<file path="config.mk">
export PLATFORM = asap7
export DESIGN_NAME = pipeline_ctrl
export DESIGN_NICKNAME = d
export VERILOG_FILES = /design/src/rtl/pipeline_ctrl.sv
export SDC_FILE = /design/constraint.sdc
export NUM_CORES = 1
export LEC_CHECK = 0
export BUFFER_PORTS_ARGS = -buffer_cell BUFx2_ASAP7_75t_R
export CORE_MARGIN = 0.5
export CORE_UTILIZATION = 40
export CORNER = TC
export DETAILED_ROUTE_END_ITERATION = 8
export PLACE_DENSITY = 0.63
export SLEW_MARGIN = 20
export SYNTH_ARGS = -nofsm -noshare
export SYNTH_HDL_FRONTEND = slang
export SYNTH_SLANG_ARGS = --single-unit
</file>
<file path="constraint.sdc">
# times in ps, capacitances in fF
create_clock -name CLK -period 444 [get_ports CLK]
set_input_delay 88.8 -clock CLK [delete_from_list [all_inputs] [get_ports CLK]]
set_output_delay 88.8 -clock CLK [all_outputs]
set_load 0.5 [all_outputs]
</file>
<file path="src/rtl/pipeline_ctrl.sv">
// rtl/pipeline_ctrl.sv - pipeline stall/flush/forward/halt controller
//
// Purpose: per-stage enable and bubble control for an NSTAGES-deep in-order
// pipeline. Handles data-memory wait, RAW hazards, instruction-fetch wait,
// branch flush, and a halt drain sequence that ends in a permanent HALTED
// state.
//
// Configuration macro: PIPELINE_FORWARD_EN
//   defined   - fwd_a/fwd_b select memory/writeback bypass; only load-use stalls
//   undefined - no bypass; any pending write to a used source stalls decode
//
// Ports:
//   CLK, nRST                  clock, asynchronous active-low reset
//   ihit, dhit                 fetch / data access complete
//   halt_req, br_taken         halt decoded / branch taken, both in decode
//   dreq_r, dreq_w             load / store present in memory stage
//   de_rs, de_rt, de_use_*     decode source registers and use flags
//   ex_regwen, ex_memren, ex_rd   execute-stage destination info
//   mem_regwen, mem_rd         memory-stage destination info
//   wb_regwen, wb_rd           writeback-stage destination info
//   stage_en, stage_flush      per-stage register enable / bubble insert
//   fwd_a, fwd_b               00 regfile, 01 memory stage, 10 writeback
//   imemREN, dmemREN, dmemWEN  memory requests
//   halt                       processor halted
//   stall_cnt                  saturating count of stalled fetch cycles

module pipeline_ctrl #(
    parameter int NSTAGES = 5,
    parameter int REGW    = 5,
    parameter int CNTW    = 16
) (
    input  logic               CLK,
    input  logic               nRST,
    input  logic               ihit,
    input  logic               dhit,
    input  logic               halt_req,
    input  logic               br_taken,
    input  logic               dreq_r,
    input  logic               dreq_w,
    input  logic [REGW-1:0]    de_rs,
    input  logic [REGW-1:0]    de_rt,
    input  logic               de_use_rs,
    input  logic               de_use_rt,
    input  logic               ex_regwen,
    input  logic               ex_memren,
    input  logic [REGW-1:0]    ex_rd,
    input  logic               mem_regwen,
    input  logic [REGW-1:0]    mem_rd,
    input  logic               wb_regwen,
    input  logic [REGW-1:0]    wb_rd,
    output logic [NSTAGES-1:0] stage_en,
    output logic [NSTAGES-1:0] stage_flush,
    output logic [1:0]         fwd_a,
    output logic [1:0]         fwd_b,
    output logic               imemREN,
    output logic               dmemREN,
    output logic               dmemWEN,
    output logic               halt,
    output logic [CNTW-1:0]    stall_cnt
);

    typedef enum logic [1:0] {RUN, DWAIT, DRAIN, HALTED} state_t;

    localparam int DCW = $clog2(NSTAGES);

    localparam logic [NSTAGES-1:0] EN_ALL = {NSTAGES{1'b1}};
    // decode and fetch hold; execute onward advances with a bubble in execute
    localparam logic [NSTAGES-1:0] EN_HAZ = {{(NSTAGES-2){1'b1}}, 2'b00};
    // only fetch holds; decode receives a bubble
    localparam logic [NSTAGES-1:0] EN_IF  = {{(NSTAGES-1){1'b1}}, 1'b0};
    localparam logic [NSTAGES-1:0] FL_DEC = NSTAGES'(2);
    localparam logic [NSTAGES-1:0] FL_EX  = NSTAGES'(4);

    state_t          state_q, state_d;
    logic [DCW-1:0]  drain_q, drain_d;
    logic [CNTW-1:0] stall_cnt_q, stall_cnt_d;

    logic rs_ex, rt_ex, rs_mem, rt_mem, rs_wb, rt_wb;
    logic load_use, hazard, dstall;
    logic [1:0] fwd_a_sel, fwd_b_sel;

    // Source/destination match terms; rd==0 is the hardwired zero register.
    assign rs_ex  = de_use_rs & (ex_rd != '0) & (de_rs == ex_rd);
    assign rt_ex  = de_use_rt & (ex_rd != '0) & (de_rt == ex_rd);
    assign rs_mem = mem_regwen & (mem_rd != '0) & (de_rs == mem_rd);
    assign rt_mem = mem_regwen & (mem_rd != '0) & (de_rt == mem_rd);
    assign rs_wb  = wb_regwen & (wb_rd != '0) & (de_rs == wb_rd);
    assign rt_wb  = wb_regwen & (wb_rd != '0) & (de_rt == wb_rd);

    assign load_use = ex_memren & (rs_ex | rt_ex);
    assign dstall   = (dreq_r | dreq_w) & ~dhit;

`ifdef PIPELINE_FORWARD_EN
    // A load result is not available until after the memory stage, so only
    // load-use still needs a stall; everything else is bypassed.
    logic unused_fwd;
    assign unused_fwd = ex_regwen;
    assign hazard    = load_use;
    assign fwd_a_sel = rs_mem ? 2'b01 : (rs_wb ? 2'b10 : 2'b00);
    assign fwd_b_sel = rt_mem ? 2'b01 : (rt_wb ? 2'b10 : 2'b00);
`else
    // Without bypass, decode waits until no later stage will write a used source.
    assign hazard    = load_use
                     | (ex_regwen & (rs_ex | rt_ex))
                     | (de_use_rs & (rs_mem | rs_wb))
                     | (de_use_rt & (rt_mem | rt_wb));
    assign fwd_a_sel = 2'b00;
    assign fwd_b_sel = 2'b00;
`endif

    always_ff @(posedge CLK or negedge nRST) begin
        if (!nRST) begin
            state_q     <= RUN;
            drain_q     <= '0;
            stall_cnt_q <= '0;
        end else begin
            state_q     <= state_d;
            drain_q     <= drain_d;
            stall_cnt_q <= stall_cnt_d;
        end
    end

    logic [NSTAGES-1:0] en_c, fl_c;
    logic               imem_c, dren_c, dwen_c, halt_c;

    always_comb begin
        state_d     = state_q;
        drain_d     = drain_q;
        stall_cnt_d = stall_cnt_q;
        en_c        = '0;
        fl_c        = '0;
        imem_c      = 1'b0;
        dren_c      = 1'b0;
        dwen_c      = 1'b0;
        halt_c      = 1'b0;

        case (state_q)
            RUN, DWAIT: begin
                imem_c = 1'b1;
                dren_c = dreq_r;
                dwen_c = dreq_w;
                if (dstall) begin
                    state_d = DWAIT;
                end else begin
                    state_d = RUN;
                    if (hazard) begin
                        // branch in decode is not resolved yet; it is re-seen next cycle
                        en_c = EN_HAZ;
                        fl_c = FL_EX;
                    end else if (!ihit) begin
                        en_c = EN_IF;
                        fl_c = FL_DEC;
                    end else begin
                        en_c = EN_ALL;
                        if (br_taken) begin
                            fl_c = FL_DEC;
                        end
                    end
                    // halt only leaves decode when decode actually advances
                    if (halt_req && en_c[1]) begin
                        state_d = DRAIN;
                        drain_d = DCW'(NSTAGES - 2);
                    end
                end
                if (!en_c[0] && (stall_cnt_q != {CNTW{1'b1}})) begin
                    stall_cnt_d = stall_cnt_q + 1'b1;
                end
            end
            DRAIN: begin
                // memory stage may still hold a load/store that must complete
                dren_c = dreq_r;
                dwen_c = dreq_w;
                fl_c   = FL_DEC;
                if (!dstall) begin
                    en_c    = EN_IF;
                    drain_d = drain_q - 1'b1;
                    if (drain_q == DCW'(1)) begin
                        state_d = HALTED;
                    end
                end
            end
            HALTED: begin
                halt_c = 1'b1;
            end
            default: begin
                state_d = RUN;
            end
        endcase
    end

    // Reset overrides the outputs combinationally so nothing leaks out
    // while nRST is low, independent of the clock.
    always_comb begin
        if (!nRST) begin
            stage_en    = '0;
            stage_flush = {NSTAGES{1'b1}};
            fwd_a       = 2'b00;
            fwd_b       = 2'b00;
            imemREN     = 1'b0;
            dmemREN     = 1'b0;
            dmemWEN     = 1'b0;
            halt        = 1'b0;
        end else begin
            stage_en    = en_c;
            stage_flush = fl_c;
            fwd_a       = fwd_a_sel;
            fwd_b       = fwd_b_sel;
            imemREN     = imem_c;
            dmemREN     = dren_c;
            dmemWEN     = dwen_c;
            halt        = halt_c;
        end
    end

    assign stall_cnt = stall_cnt_q;

endmodule
</file>
==> results by group, run 1 <==
Cells and area
  • Commonest non-fill, non-tap cell in the layout: BUFx2
  • ANT cells: 0
  • Share of layout cells above drive strength 1: 0.4765
  • Area Growth Syn to Fin: 29.19%
  • Commonest cells after routing, fill and taps aside: BUFx2, XNOR2x2, INVx1, DFFASRHQNx1, TIEHIx1
  • Fillers: 367
  • Layout Nets: roughly 320

Synthesis
  • Compound-Gate Fraction of Synth Area: 0.1209
  • Post-synthesis average cell area: roughly 0.14 µm²
  • Xor/xnor share of the synthesized area: 0.2531
  • Post-synthesis simple-gate area fraction: 0.2263
  • FFs w/ async S/R, synth: 1.000
  • Most used DFF post-synth: DFFASRHQNx1
  • Ys Warns: 1
  • Synthesized flop and latch total: 21
  • Mapped Area: ~26 µm²
  • Synthesized-area fraction occupied by adder cells: 0
  • Sequential share of the synthesized area: 0.3113
  • Syn Inst Count: 189
  • Post-synth cell types: 30
  • Largest family of logic cells by synthesized area: XOR/XNOR gates

Clock tree
  • H-tree depth: 1
  • Root buffer cell: BUFx2
  • Worst-path clk slew: slightly below 40 ps
  • CTS Buffer Depth: 2
  • CTS buffer count: 3
  • CTS tree: built
  • Clk Latency, worst-skew pair: 49 ps
  • Clock sinks: 21
  • Setup bufs post-CTS: 0
  • Number of buffers inserted by hold repair at cts: 0

Timing
  • Least-Margin Pin Slew: 102.3 ps
  • Hold_ws: between 20 and 30 ps
  • RSZ-0062 raised after global routing: no
  • Minimum period implied by the final worst setup slack: around 430 ps
  • Final hold violation count: 0
  • Final Cycle Share: 0.9741
  • Pins Over Slew Limit: 0
  • Worst Skew: 4.219 ps
  • Setup TNS: 0 ps
  • Final-report setup violation count: 0
  • Relative slew margins: 0.6804
  • Fmax: ~2300 MHz

Power and ir drop
  • Net Sw Frac: 0.3560
  • Clock power share: 0.148
  • Share of power burned in registers: 0.404
  • Worst vdd ir: 0.001293 V
  • Leakage: 25.74 nW
  • Internal Power: around 0.00012 W
  • Gate power share: 0.447
  • PD cells: approximately 5400 mW/mm²
  • NetSw: about 0.000064 W

Floorplanning
  • Die area: approximately 81 µm²
  • Core Rows: 29
  • Initial Util: 0.4114
  • Die width: between 8 and 9 µm
  • Die height: between 8 and 9 µm
  • Core area: ~62 µm²
  • # IOs: 73

Global route
  • GR Util All Layers: 0.07804
  • GRT overflow: 0
  • Vias in the first global route: around 2000
  • Pin count of the biggest net entering global routing: 22
  • First-pass GRT wire length: 807 µm

Route
  • Detail Route Antenna Nets: 0
  • Wirelength per Cell: about 1.4 µm
  • Number of DRC markers in iteration 0: 17
  • DRT Pass-1 Iters: 3
  • Routed vias: between 1500 and 2000
  • Drt total wl: about 480 µm
  • Drc violations: 0
  • Mean number of vias per cell: slightly below 6

Critical path
  • Worst Path Max Fanout: 5
  • CP most frequent cell: BUFx2
  • Slowest stage delay, CP: 41 ps
  • Critical path data arrival time: around 340 ps
  • Worst EP required: 355 ps
  • CP Capture Type: output pin
  • Crit Path Category: input pin to output pin
  • Slowest cell on crit path: AND5x1
  • Startpoint types: input pin
  • Crit path cell chain: BUFx2 > XNOR2x2 > AND5x1 > AND4x1 > AOI211x1 > AND3x2 > OA211x2 > OR3x1 > BUFx2

Place
  • Detailed placer's ending HPWL: between 400 and 500 µm
  • Routability cong.: 0.5266
  • Buffers on Ports: 68

Run status
  • Outcome: completed

Hold path
  • HP Class: input pin to async pin

Run
  • Max Cap Viol: 0
-- critical path, delay by kind of cell --
family | cells | cell delay, ps
xor gates and xnor gates | 1 | 29
and+or+nand+nor | 4 | 134
buffers and inverters | 2 | 39
AOI/OAI and AO/OA | 2 | 51
-- metal layers --
| metal | wire length [µm] | track usage | share of wire | vias to the layer above |
|---|---|---|---|---|
| M7 | 0 | 0 | 0 | - |
| M6 | 0 | 0 | 0 | 0 |
| M5 | 33 | 0.03291 | 0.069 | 0 |
| M4 | 36 | 0.01997 | 0.076 | 51 |
| M3 | 232 | 0.1587 | 0.49 | 117 |
| M2 | 173 | 0.1687 | 0.36 | 1017 |
| M1 | - | - | - | 778 |
-- cell families (layout without fill, tap and decap cells) --
family,after synthesis,count (layout)
XOR/XNOR,40,40
other,2,25
buffers and inverters,40,105
flip-flops,21,21
AND/OR/NAND/NOR,59,59
AO/OA/AOI/OAI,27,27
-- power groups by stage --
stage               Clock [W]  Sequential (W)  Combinational [W]
floorplan                   0       0.0000729          0.0000579
global placement            0       0.0000747          0.0000805
detailed placement          0       0.0000747          0.0000806
CTS                 0.0000273       0.0000729          0.0000808
global route        0.0000288       0.0000737          0.0000849
finish              0.0000267       0.0000727          0.0000803
-- cell usage after synthesis (3+ instances only) --
cell / n / area share
AND5x1: 5 / 0.023
XNOR2x2: 35 / 0.22
INVx1: 28 / 0.048
BUFx2: 11 / 0.031
OR3x1: 3 / 0.010
OA211x2: 5 / 0.023
OR5x1: 5 / 0.023
XNOR2x1: 4 / 0.027
NOR2x1: 6 / 0.021
DFFASRHQNx1: 21 / 0.31
AO21x1: 4 / 0.014
NAND2x1: 5 / 0.017
AND3x1: 11 / 0.038
AOI21x1: 10 / 0.046
AND4x1: 10 / 0.040
AND2x2: 7 / 0.024
-- through the flow --
stage	setup WS [ps]	instances	instance area (µm²)	utilization	power [W]
2_1_floorplan	41.99	212	26.58	-	0.0001308
3_3_place_gp	4.703	331	32.72	0.5264	0.0001553
6_report	11.48	335	33.04	0.5316	0.0001797
4_1_cts	1.193	335	33.02	0.5313	0.0001809
3_5_place_dp	1.203	331	32.72	0.5264	0.0001553
5_1_grt	2.177	335	33.04	0.5316	0.0001875
-- sequential cells by signal, indices dropped and copies added, names as in the netlist --
| register | count |
|---|---|
| drain_q | 3 |
| stall_cnt | 16 |
| state_q | 2 |
-- final timing paths --
check | to | from | cells after the start | slack (ps)
max | stage_flush[1] | de_rs[1] | 9 | 11
min | drain_q[2] | nRST | 1 | 29
max reg2reg | stall_cnt[7] | stall_cnt[2] | 7 | 59
min reg2reg | stall_cnt[14] | stall_cnt[14] | 1 | 59
max in group asynchronous | stall_cnt[9] | nRST | 2 | 347
min in group CLK | stall_cnt[14] | stall_cnt[14] | 1 | 59
-- repair_timing --
action | CTS | global route
hold endpoints to repair | 0 | 0
gates resized for setup | 0 | 1
endpoints found under the setup margin | 0 | 1
-- cell type report --
cell class,instances,area (µm²),share of cell area
Clock buffer,3,0.2187,0.006620
Clock inverter,1,0.08748,0.002648
Inverter,28,1.225,0.03707
Multi-Input combinational cell,126,15.37,0.4651
Sequential cell,21,7.961,0.2410
Tap cell,58,1.691,0.05119
Tie cell,25,1.094,0.03310
Timing Repair Buffer,73,5.395,0.1633
Note: power is estimated with default switching activity, not from simulation.
==> run 2: changes to the inputs <==
Settings changed: BUFFER_PORTS_ARGS -buffer_cell BUFx2_ASAP7_75t_R to -buffer_cell BUFx4_ASAP7_75t_R.
==> results by group, run 2 (synthesis results as in run 1) <==
Timing
  • Least-Margin Pin Slew: 106.7 ps (was 102.3 ps)
  • Worst Skew: 5.786 ps (was 4.219 ps)
  • Final hold violation count: 0 (unchanged)
  • Final-report setup violation count: 0 (unchanged)
  • Minimum period implied by the final worst setup slack: 436.8 ps (was 432.5 ps)
  • Setup TNS: 0 ps (unchanged)
  • Fmax: 2289 MHz (was 2312 MHz)
  • Pins Over Slew Limit: 0 (unchanged)
  • Min setup slack post-route: 7.173 ps (was 11.48 ps)
  • RSZ-0062 raised after global routing: no (unchanged)
  • Final Cycle Share: 0.9838 (was 0.9741)
  • Relative slew margins: 0.6665 (was 0.6804)
  • Hold_ws: 41.60 ps (was 28.60 ps)

Floorplanning
  • Die width: 8.995 µm (unchanged)
  • Initial Util: 0.4114 (unchanged)
  • Die height: 8.995 µm (unchanged)
  • Core Rows: 29 (unchanged)
  • Die area: 80.91 µm² (unchanged)
  • # IOs: 73 (unchanged)
  • Core area: 62.15 µm² (unchanged)

Critical path
  • Slowest stage delay, CP: 37 ps (was 41 ps)
  • Critical path destination: stage_flush[1] (unchanged)
  • RR Endpoint: stall_cnt[7] (unchanged)
  • Critical path data arrival time: 348 ps (was 344 ps)
  • Slowest cell on crit path: OA211x2 (was AND5x1)
  • Crit Path Category: input pin to output pin (unchanged)
  • Worst Path Max Fanout: 3 (was 5)
  • R2R Path Start: stall_cnt[2] (unchanged)
  • Startpoint types: input pin (unchanged)
  • R2r worst-path depth: 7 (unchanged)
  • R2R setup slack: 60 ps (was 59 ps)
  • Worst setup path start: mem_rd[3] (was de_rs[1])
  • Cell family with most CP delay: simple AND/OR/NAND/NOR gates (unchanged)
  • CP Capture Type: output pin (unchanged)
  • Worst EP required: 355 ps (about the same)
  • CP Buf/Inv Count: 2 (unchanged)
  • Crit path depth: 9 (unchanged)
  • Crit path cell chain: BUFx4 > XNOR2x2 > AND5x1 > AND4x1 > AOI211x1 > AND3x4 > OA211x2 > OR3x1 > BUFx4f (was BUFx2 > XNOR2x2 > AND5x1 > AND4x1 > AOI211x1 > AND3x2 > OA211x2 > OR3x1 > BUFx2)

Clock tree
  • H-tree depth: 1 (unchanged)
  • Worst-path clk slew: 37 ps (was 39 ps)
  • CTS tree: built (unchanged)
  • Root buffer cell: BUFx2 (unchanged)
  • CTS Buffer Depth: 2 (unchanged)
  • Clk Latency, worst-skew pair: 48 ps (was 49 ps)
  • CTS buffer count: 3 (unchanged)
  • Number of buffers inserted by hold repair at cts: 0 (unchanged)
  • Clock sinks: 21 (unchanged)

Cells and area
  • Layout Nets: 327 (was 317)
  • Final Cell Area: 36.35 µm² (was 33.04 µm²)
  • ANT cells: 0 (unchanged)
  • Area Growth Syn to Fin: 42.13% (was 29.19%)
  • Fillers: 354 (was 367)
  • Max reg flops: 16 (unchanged)
  • Share of layout cells above drive strength 1: 0.4948 (was 0.4765)
  • Commonest cells after routing, fill and taps aside: BUFx4, XNOR2x2, INVx1, DFFASRHQNx1, TIEHIx1 (was BUFx2, XNOR2x2, INVx1, DFFASRHQNx1, TIEHIx1)
  • Commonest non-fill, non-tap cell in the layout: BUFx4 (was BUFx2)

Global route
  • GR Util All Layers: 0.08342 (was 0.07804)
  • First-pass GRT wire length: 860 µm (was 807 µm)
  • Pin count of the biggest net entering global routing: 31 (was 22)
  • GRT overflow: 0 (unchanged)
  • Vias in the first global route: 2102 (was 2019)

Route
  • Number of DRC markers in iteration 0: 28 (was 17)
  • WL M4: 27 µm (was 36 µm)
  • DRT Pass-1 Iters: 2 (was 3)
  • Drc violations: 0 (unchanged)
  • Wirelength per Cell: 1.461 µm (was 1.421 µm)
  • Drt total wl: 504 µm (was 476 µm)
  • Detail Route Antenna Nets: 0 (unchanged)
  • Mean number of vias per cell: 5.841 (was 5.860)
  • Routed M2 length: 186 µm (was 173 µm)
  • Routed vias: 2015 (was 1963)
  • Routed wl M3: 256 µm (was 232 µm)

Run status
  • Outcome: completed (unchanged)

Power and ir drop
  • PD cells: 5445 mW/mm² (was 5438 mW/mm²)
  • Worst vdd ir: 0.001596 V (was 0.001293 V)
  • Leakage: 32.01 nW (was 25.74 nW)

Place
  • Routability cong.: 0.5207 (was 0.5266)
  • Detailed placer's ending HPWL: 441.6 µm (was 413 µm)
  • DP Area: 35.55 µm² (was 32.72 µm²)
  • Pre-CTS WS: -9.257 ps (was 1.203 ps)
  • Buffers on Ports: 68 (unchanged)

Hold path
  • HP Class: input pin to async pin (unchanged)

Run
  • Max Cap Viol: 0 (unchanged)
[run 2: changes by cell type in the layout (fill, tap and decap cells not counted)]
cell    delta
AND3x4     +1
BUFx3      +9
BUFx2     -68
INVx4      -1
BUFx10     +1
BUFx6f     +1
AND3x2     -1
BUFx4f    +12
BUFx4     +56
[run 2: cell type report]
| cell class | instances | area [µm²] | share of cell area |
|---|---|---|---|
| tie cells | 25 | 1.094 | 0.03008 |
| inverters | 28 | 1.225 | 0.03369 |
| flip-flops and latches | 21 | 7.961 | 0.2190 |
| multi-input cells | 126 | 15.47 | 0.4256 |
| repair buffers | 83 | 8.486 | 0.2335 |
| clock buffers | 4 | 0.4228 | 0.01163 |
| well taps | 58 | 1.691 | 0.04653 |
[run 2: repair_timing]
| item | 4_1_cts | 5_1_grt |
|---|---|---|
| setup buffers | 1 | 0 |
| setup endpoints to repair | 1 | 1 |
| gates cloned | 0 | 0 |
| gates resized for setup | 2 | 12 |
| pin swaps | 4 | 16 |
[run 2: worst min-delay path by stage]
stage / start / to / depth (start not counted) / slack (ps)
after floorplan: stall_cnt[14] / stall_cnt[14] / 1 / 59
after global placement: stall_cnt[14] / stall_cnt[14] / 1 / 63
after detailed placement: stall_cnt[14] / stall_cnt[14] / 1 / 63
after CTS: nRST / stall_cnt[7] / 1 / 43
after global routing: nRST / stall_cnt[7] / 1 / 42
final: nRST / stall_cnt[7] / 1 / 42
[run 2: power breakdown]
group          internal [W]  switching (W)
clock network     0.0000164      0.0000168
logic             0.0000575      0.0000343
registers         0.0000611      0.0000117
[run 2: per-layer routing]
metal  up-vias  global-route usage  share of wire
M4          52             0.02049          0.054
M6           0                   0              0
M3         104              0.1804           0.51
M7           -                   0              0
M1         799                   -              -
M2        1060              0.1701           0.37
M5           0             0.03291          0.067
[run 2: stage by stage]
step | utilization | power (W) | cells
3_3_place_gp | 0.5719 | 0.0001663 | 340
2_1_floorplan | - | 0.0001308 | 212
6_report | 0.5848 | 0.0001979 | 345
4_1_cts | 0.5820 | 0.0001993 | 345
5_1_grt | 0.5848 | 0.0002060 | 345
3_5_place_dp | 0.5719 | 0.0001668 | 340
==> run 3: changes to the inputs <==
Settings changed: REMOVE_ABC_BUFFERS set to 1.
==> results by group, run 3 (synthesis results as in run 1) <==
Run status
  • Outcome: completed (unchanged)

Floorplanning
  • Core area: 62.15 µm² (unchanged)
  • # IOs: 73 (unchanged)
  • Core Rows: 29 (unchanged)
  • Die area: 80.91 µm² (unchanged)
  • Initial Util: 0.4114 (unchanged)
  • Die width: 8.995 µm (unchanged)
  • Die height: 8.995 µm (unchanged)

Timing
  • Fmax: 2299 MHz (was 2289 MHz)
  • Final-report setup violation count: 0 (unchanged)
  • Minimum period implied by the final worst setup slack: 435.1 ps (was 436.8 ps)
  • Final Cycle Share: 0.9799 (was 0.9838)
  • RSZ-0062 raised after global routing: no (unchanged)
  • Pins Over Slew Limit: 0 (unchanged)
  • Min setup slack post-route: 8.935 ps (was 7.173 ps)
  • Worst Skew: 5.234 ps (was 5.786 ps)
  • Setup TNS: 0 ps (unchanged)
  • Relative slew margins: 0.6894 (was 0.6665)
  • Least-Margin Pin Slew: 99.39 ps (was 106.7 ps)
  • Final hold violation count: 0 (unchanged)

Power and ir drop
  • NetSw: 0.00006297 W (was 0.00006281 W)
  • Leakage: 30.27 nW (was 32.01 nW)
  • Total power: 0.0001957 W (was 0.0001979 W)
  • Share of power burned in registers: 0.371 (was 0.368)
  • Internal Power: 0.0001327 W (was 0.0001351 W)
  • Worst vdd ir: 0.001301 V (was 0.001596 V)
  • PD cells: 5601 mW/mm² (was 5445 mW/mm²)
  • Clock power share: 0.173 (was 0.168)
  • Gate power share: 0.456 (was 0.464)
  • Net Sw Frac: 0.3217 (was 0.3174)

Global route
  • Global route hottest layer: M2 (was M3)
  • M2 usage: 0.1754 (was 0.1701)
  • GRT overflow: 0 (unchanged)
  • GR Util All Layers: 0.07812 (was 0.08342)
  • First-pass GRT wire length: 813 µm (was 860 µm)
  • GRT M3 Usage: 0.1555 (was 0.1804)
  • Global Route M4 Usage: 0.01997 (was 0.02049)
  • Pin count of the biggest net entering global routing: 31 (unchanged)
  • Vias in the first global route: 1894 (was 2102)

Clock tree
  • Number of buffers inserted by hold repair at cts: 0 (unchanged)
  • Root buffer cell: BUFx2 (unchanged)
  • Clk Latency, worst-skew pair: 48 ps (about the same)
  • H-tree depth: 1 (unchanged)
  • CTS tree: built (unchanged)
  • CTS buffer count: 3 (unchanged)
  • Clock sinks: 21 (unchanged)
  • Setup bufs post-CTS: 0 (was 1)
  • CTS Buffer Depth: 2 (unchanged)
  • Worst-path clk slew: 35 ps (was 37 ps)
  • CTS resizes: 0 (was 2)

Route
  • Detail Route Antenna Nets: 0 (unchanged)
  • Drt total wl: 484 µm (was 504 µm)
  • Drc violations: 0 (unchanged)
  • Routed vias: 1970 (was 2015)
  • DRT Pass-1 Iters: 2 (unchanged)
  • Wirelength per Cell: 1.453 µm (was 1.461 µm)
  • Number of DRC markers in iteration 0: 22 (was 28)
  • Mean number of vias per cell: 5.916 (was 5.841)

Place
  • Buffers on Ports: 68 (unchanged)
  • Detailed placer's ending HPWL: 412.4 µm (was 441.6 µm)
  • Pre-CTS WS: 8.271 ps (was -9.257 ps)
  • Routability cong.: 0.5459 (was 0.5207)
  • Dpl cells: 329 (was 340)

Cells and area
  • Layout Nets: 315 (was 327)
  • Finished Layout Cells: 333 (was 345)
  • Max reg flops: 16 (unchanged)
  • ANT cells: 0 (unchanged)
  • Share of layout cells above drive strength 1: 0.4691 (was 0.4948)
  • Commonest cells after routing, fill and taps aside: BUFx4, XNOR2x2, INVx1, DFFASRHQNx1, TIEHIx1 (unchanged)
  • Fillers: 354 (unchanged)
  • Commonest non-fill, non-tap cell in the layout: BUFx4 (unchanged)
  • Area Growth Syn to Fin: 36.66% (was 42.13%)

Hold path
  • HP Class: input pin to async pin (unchanged)

Critical path
  • Startpoint types: input pin (unchanged)
  • Crit Path Category: input pin to output pin (unchanged)
  • CP Capture Type: output pin (unchanged)
  • Cell family with most CP delay: simple AND/OR/NAND/NOR gates (unchanged)
  • CP Buf/Inv Count: 2 (unchanged)
  • CP most frequent cell: BUFx4
  • Critical path data arrival time: 346 ps (was 348 ps)
  • Slowest cell on crit path: AND5x1 (was OA211x2)
  • Worst Path Max Fanout: 3 (unchanged)
  • Worst EP required: 355 ps (about the same)
  • Slowest stage delay, CP: 41 ps (was 37 ps)
  • Crit path cell chain: BUFx4 > XNOR2x2 > AND5x1 > AND4x1 > AOI211x1 > AND3x1 > OA211x2 > OR3x1 > BUFx4 (was BUFx4 > XNOR2x2 > AND5x1 > AND4x1 > AOI211x1 > AND3x4 > OA211x2 > OR3x1 > BUFx4f)

Run
  • Max Cap Viol: 0 (unchanged)
[run 3: cell types whose count changed in the layout (fill, tap and decap cells not counted), sizes merged]
cell	before	now
BUF	87	75
[run 3: worst paths after layout]
path | startpoint | end | slack [ps] | depth (start not counted)
worst max-delay path | de_rs[3] | stage_flush[1] | 9 | 9
worst min-delay path | nRST | drain_q[1] | 45 | 1
worst max register to register | stall_cnt[2] | stall_cnt[7] | 60 | 7
worst min register to register | stall_cnt[14] | stall_cnt[14] | 60 | 1
max in group asynchronous | nRST | stall_cnt[15] | 376 | 1
min in group CLK | stall_cnt[14] | stall_cnt[14] | 60 | 1
[run 3: routing by layer]
metal | share of wire | wire (µm)
M7 | 0 | 0
M6 | 0 | 0
M5 | 0.050 | 24
M4 | 0.085 | 41
M3 | 0.48 | 232
M2 | 0.38 | 185
[run 3: cell type report]
type | instances | area, µm² | share of cell area
clock buffers | 4 | 0.4228 | 0.01210
flip-flops and latches | 21 | 7.961 | 0.2278
multi-input cells | 126 | 15.35 | 0.4393
tie cells | 25 | 1.094 | 0.03129
repair buffers | 71 | 7.203 | 0.2061
inverters | 28 | 1.225 | 0.03504
well taps | 58 | 1.691 | 0.04839
[run 3: stage by stage]
| stage | util | area (µm²) | hold WS, ps |
|---|---|---|---|
| floorplan | - | 25.63 | 58.91 |
| global placement | 0.5555 | 34.53 | 61.06 |
| detailed placement | 0.5555 | 34.53 | 61.90 |
| finish | 0.5623 | 34.95 | 45.47 |
| global route | 0.5623 | 34.95 | 44.53 |
| CTS | 0.5623 | 34.95 | 44.90 |
[run 3: power by group through the flow]
stage	logic (W)	clock network (W)	registers (W)
detailed placement	0.0000894	0	0.0000745
CTS	0.0000897	0.0000345	0.0000727
global route	0.0000934	0.0000355	0.0000734
floorplan	0.0000557	0	0.0000729
global placement	0.0000891	0	0.0000745
finish	0.0000892	0.0000339	0.0000726
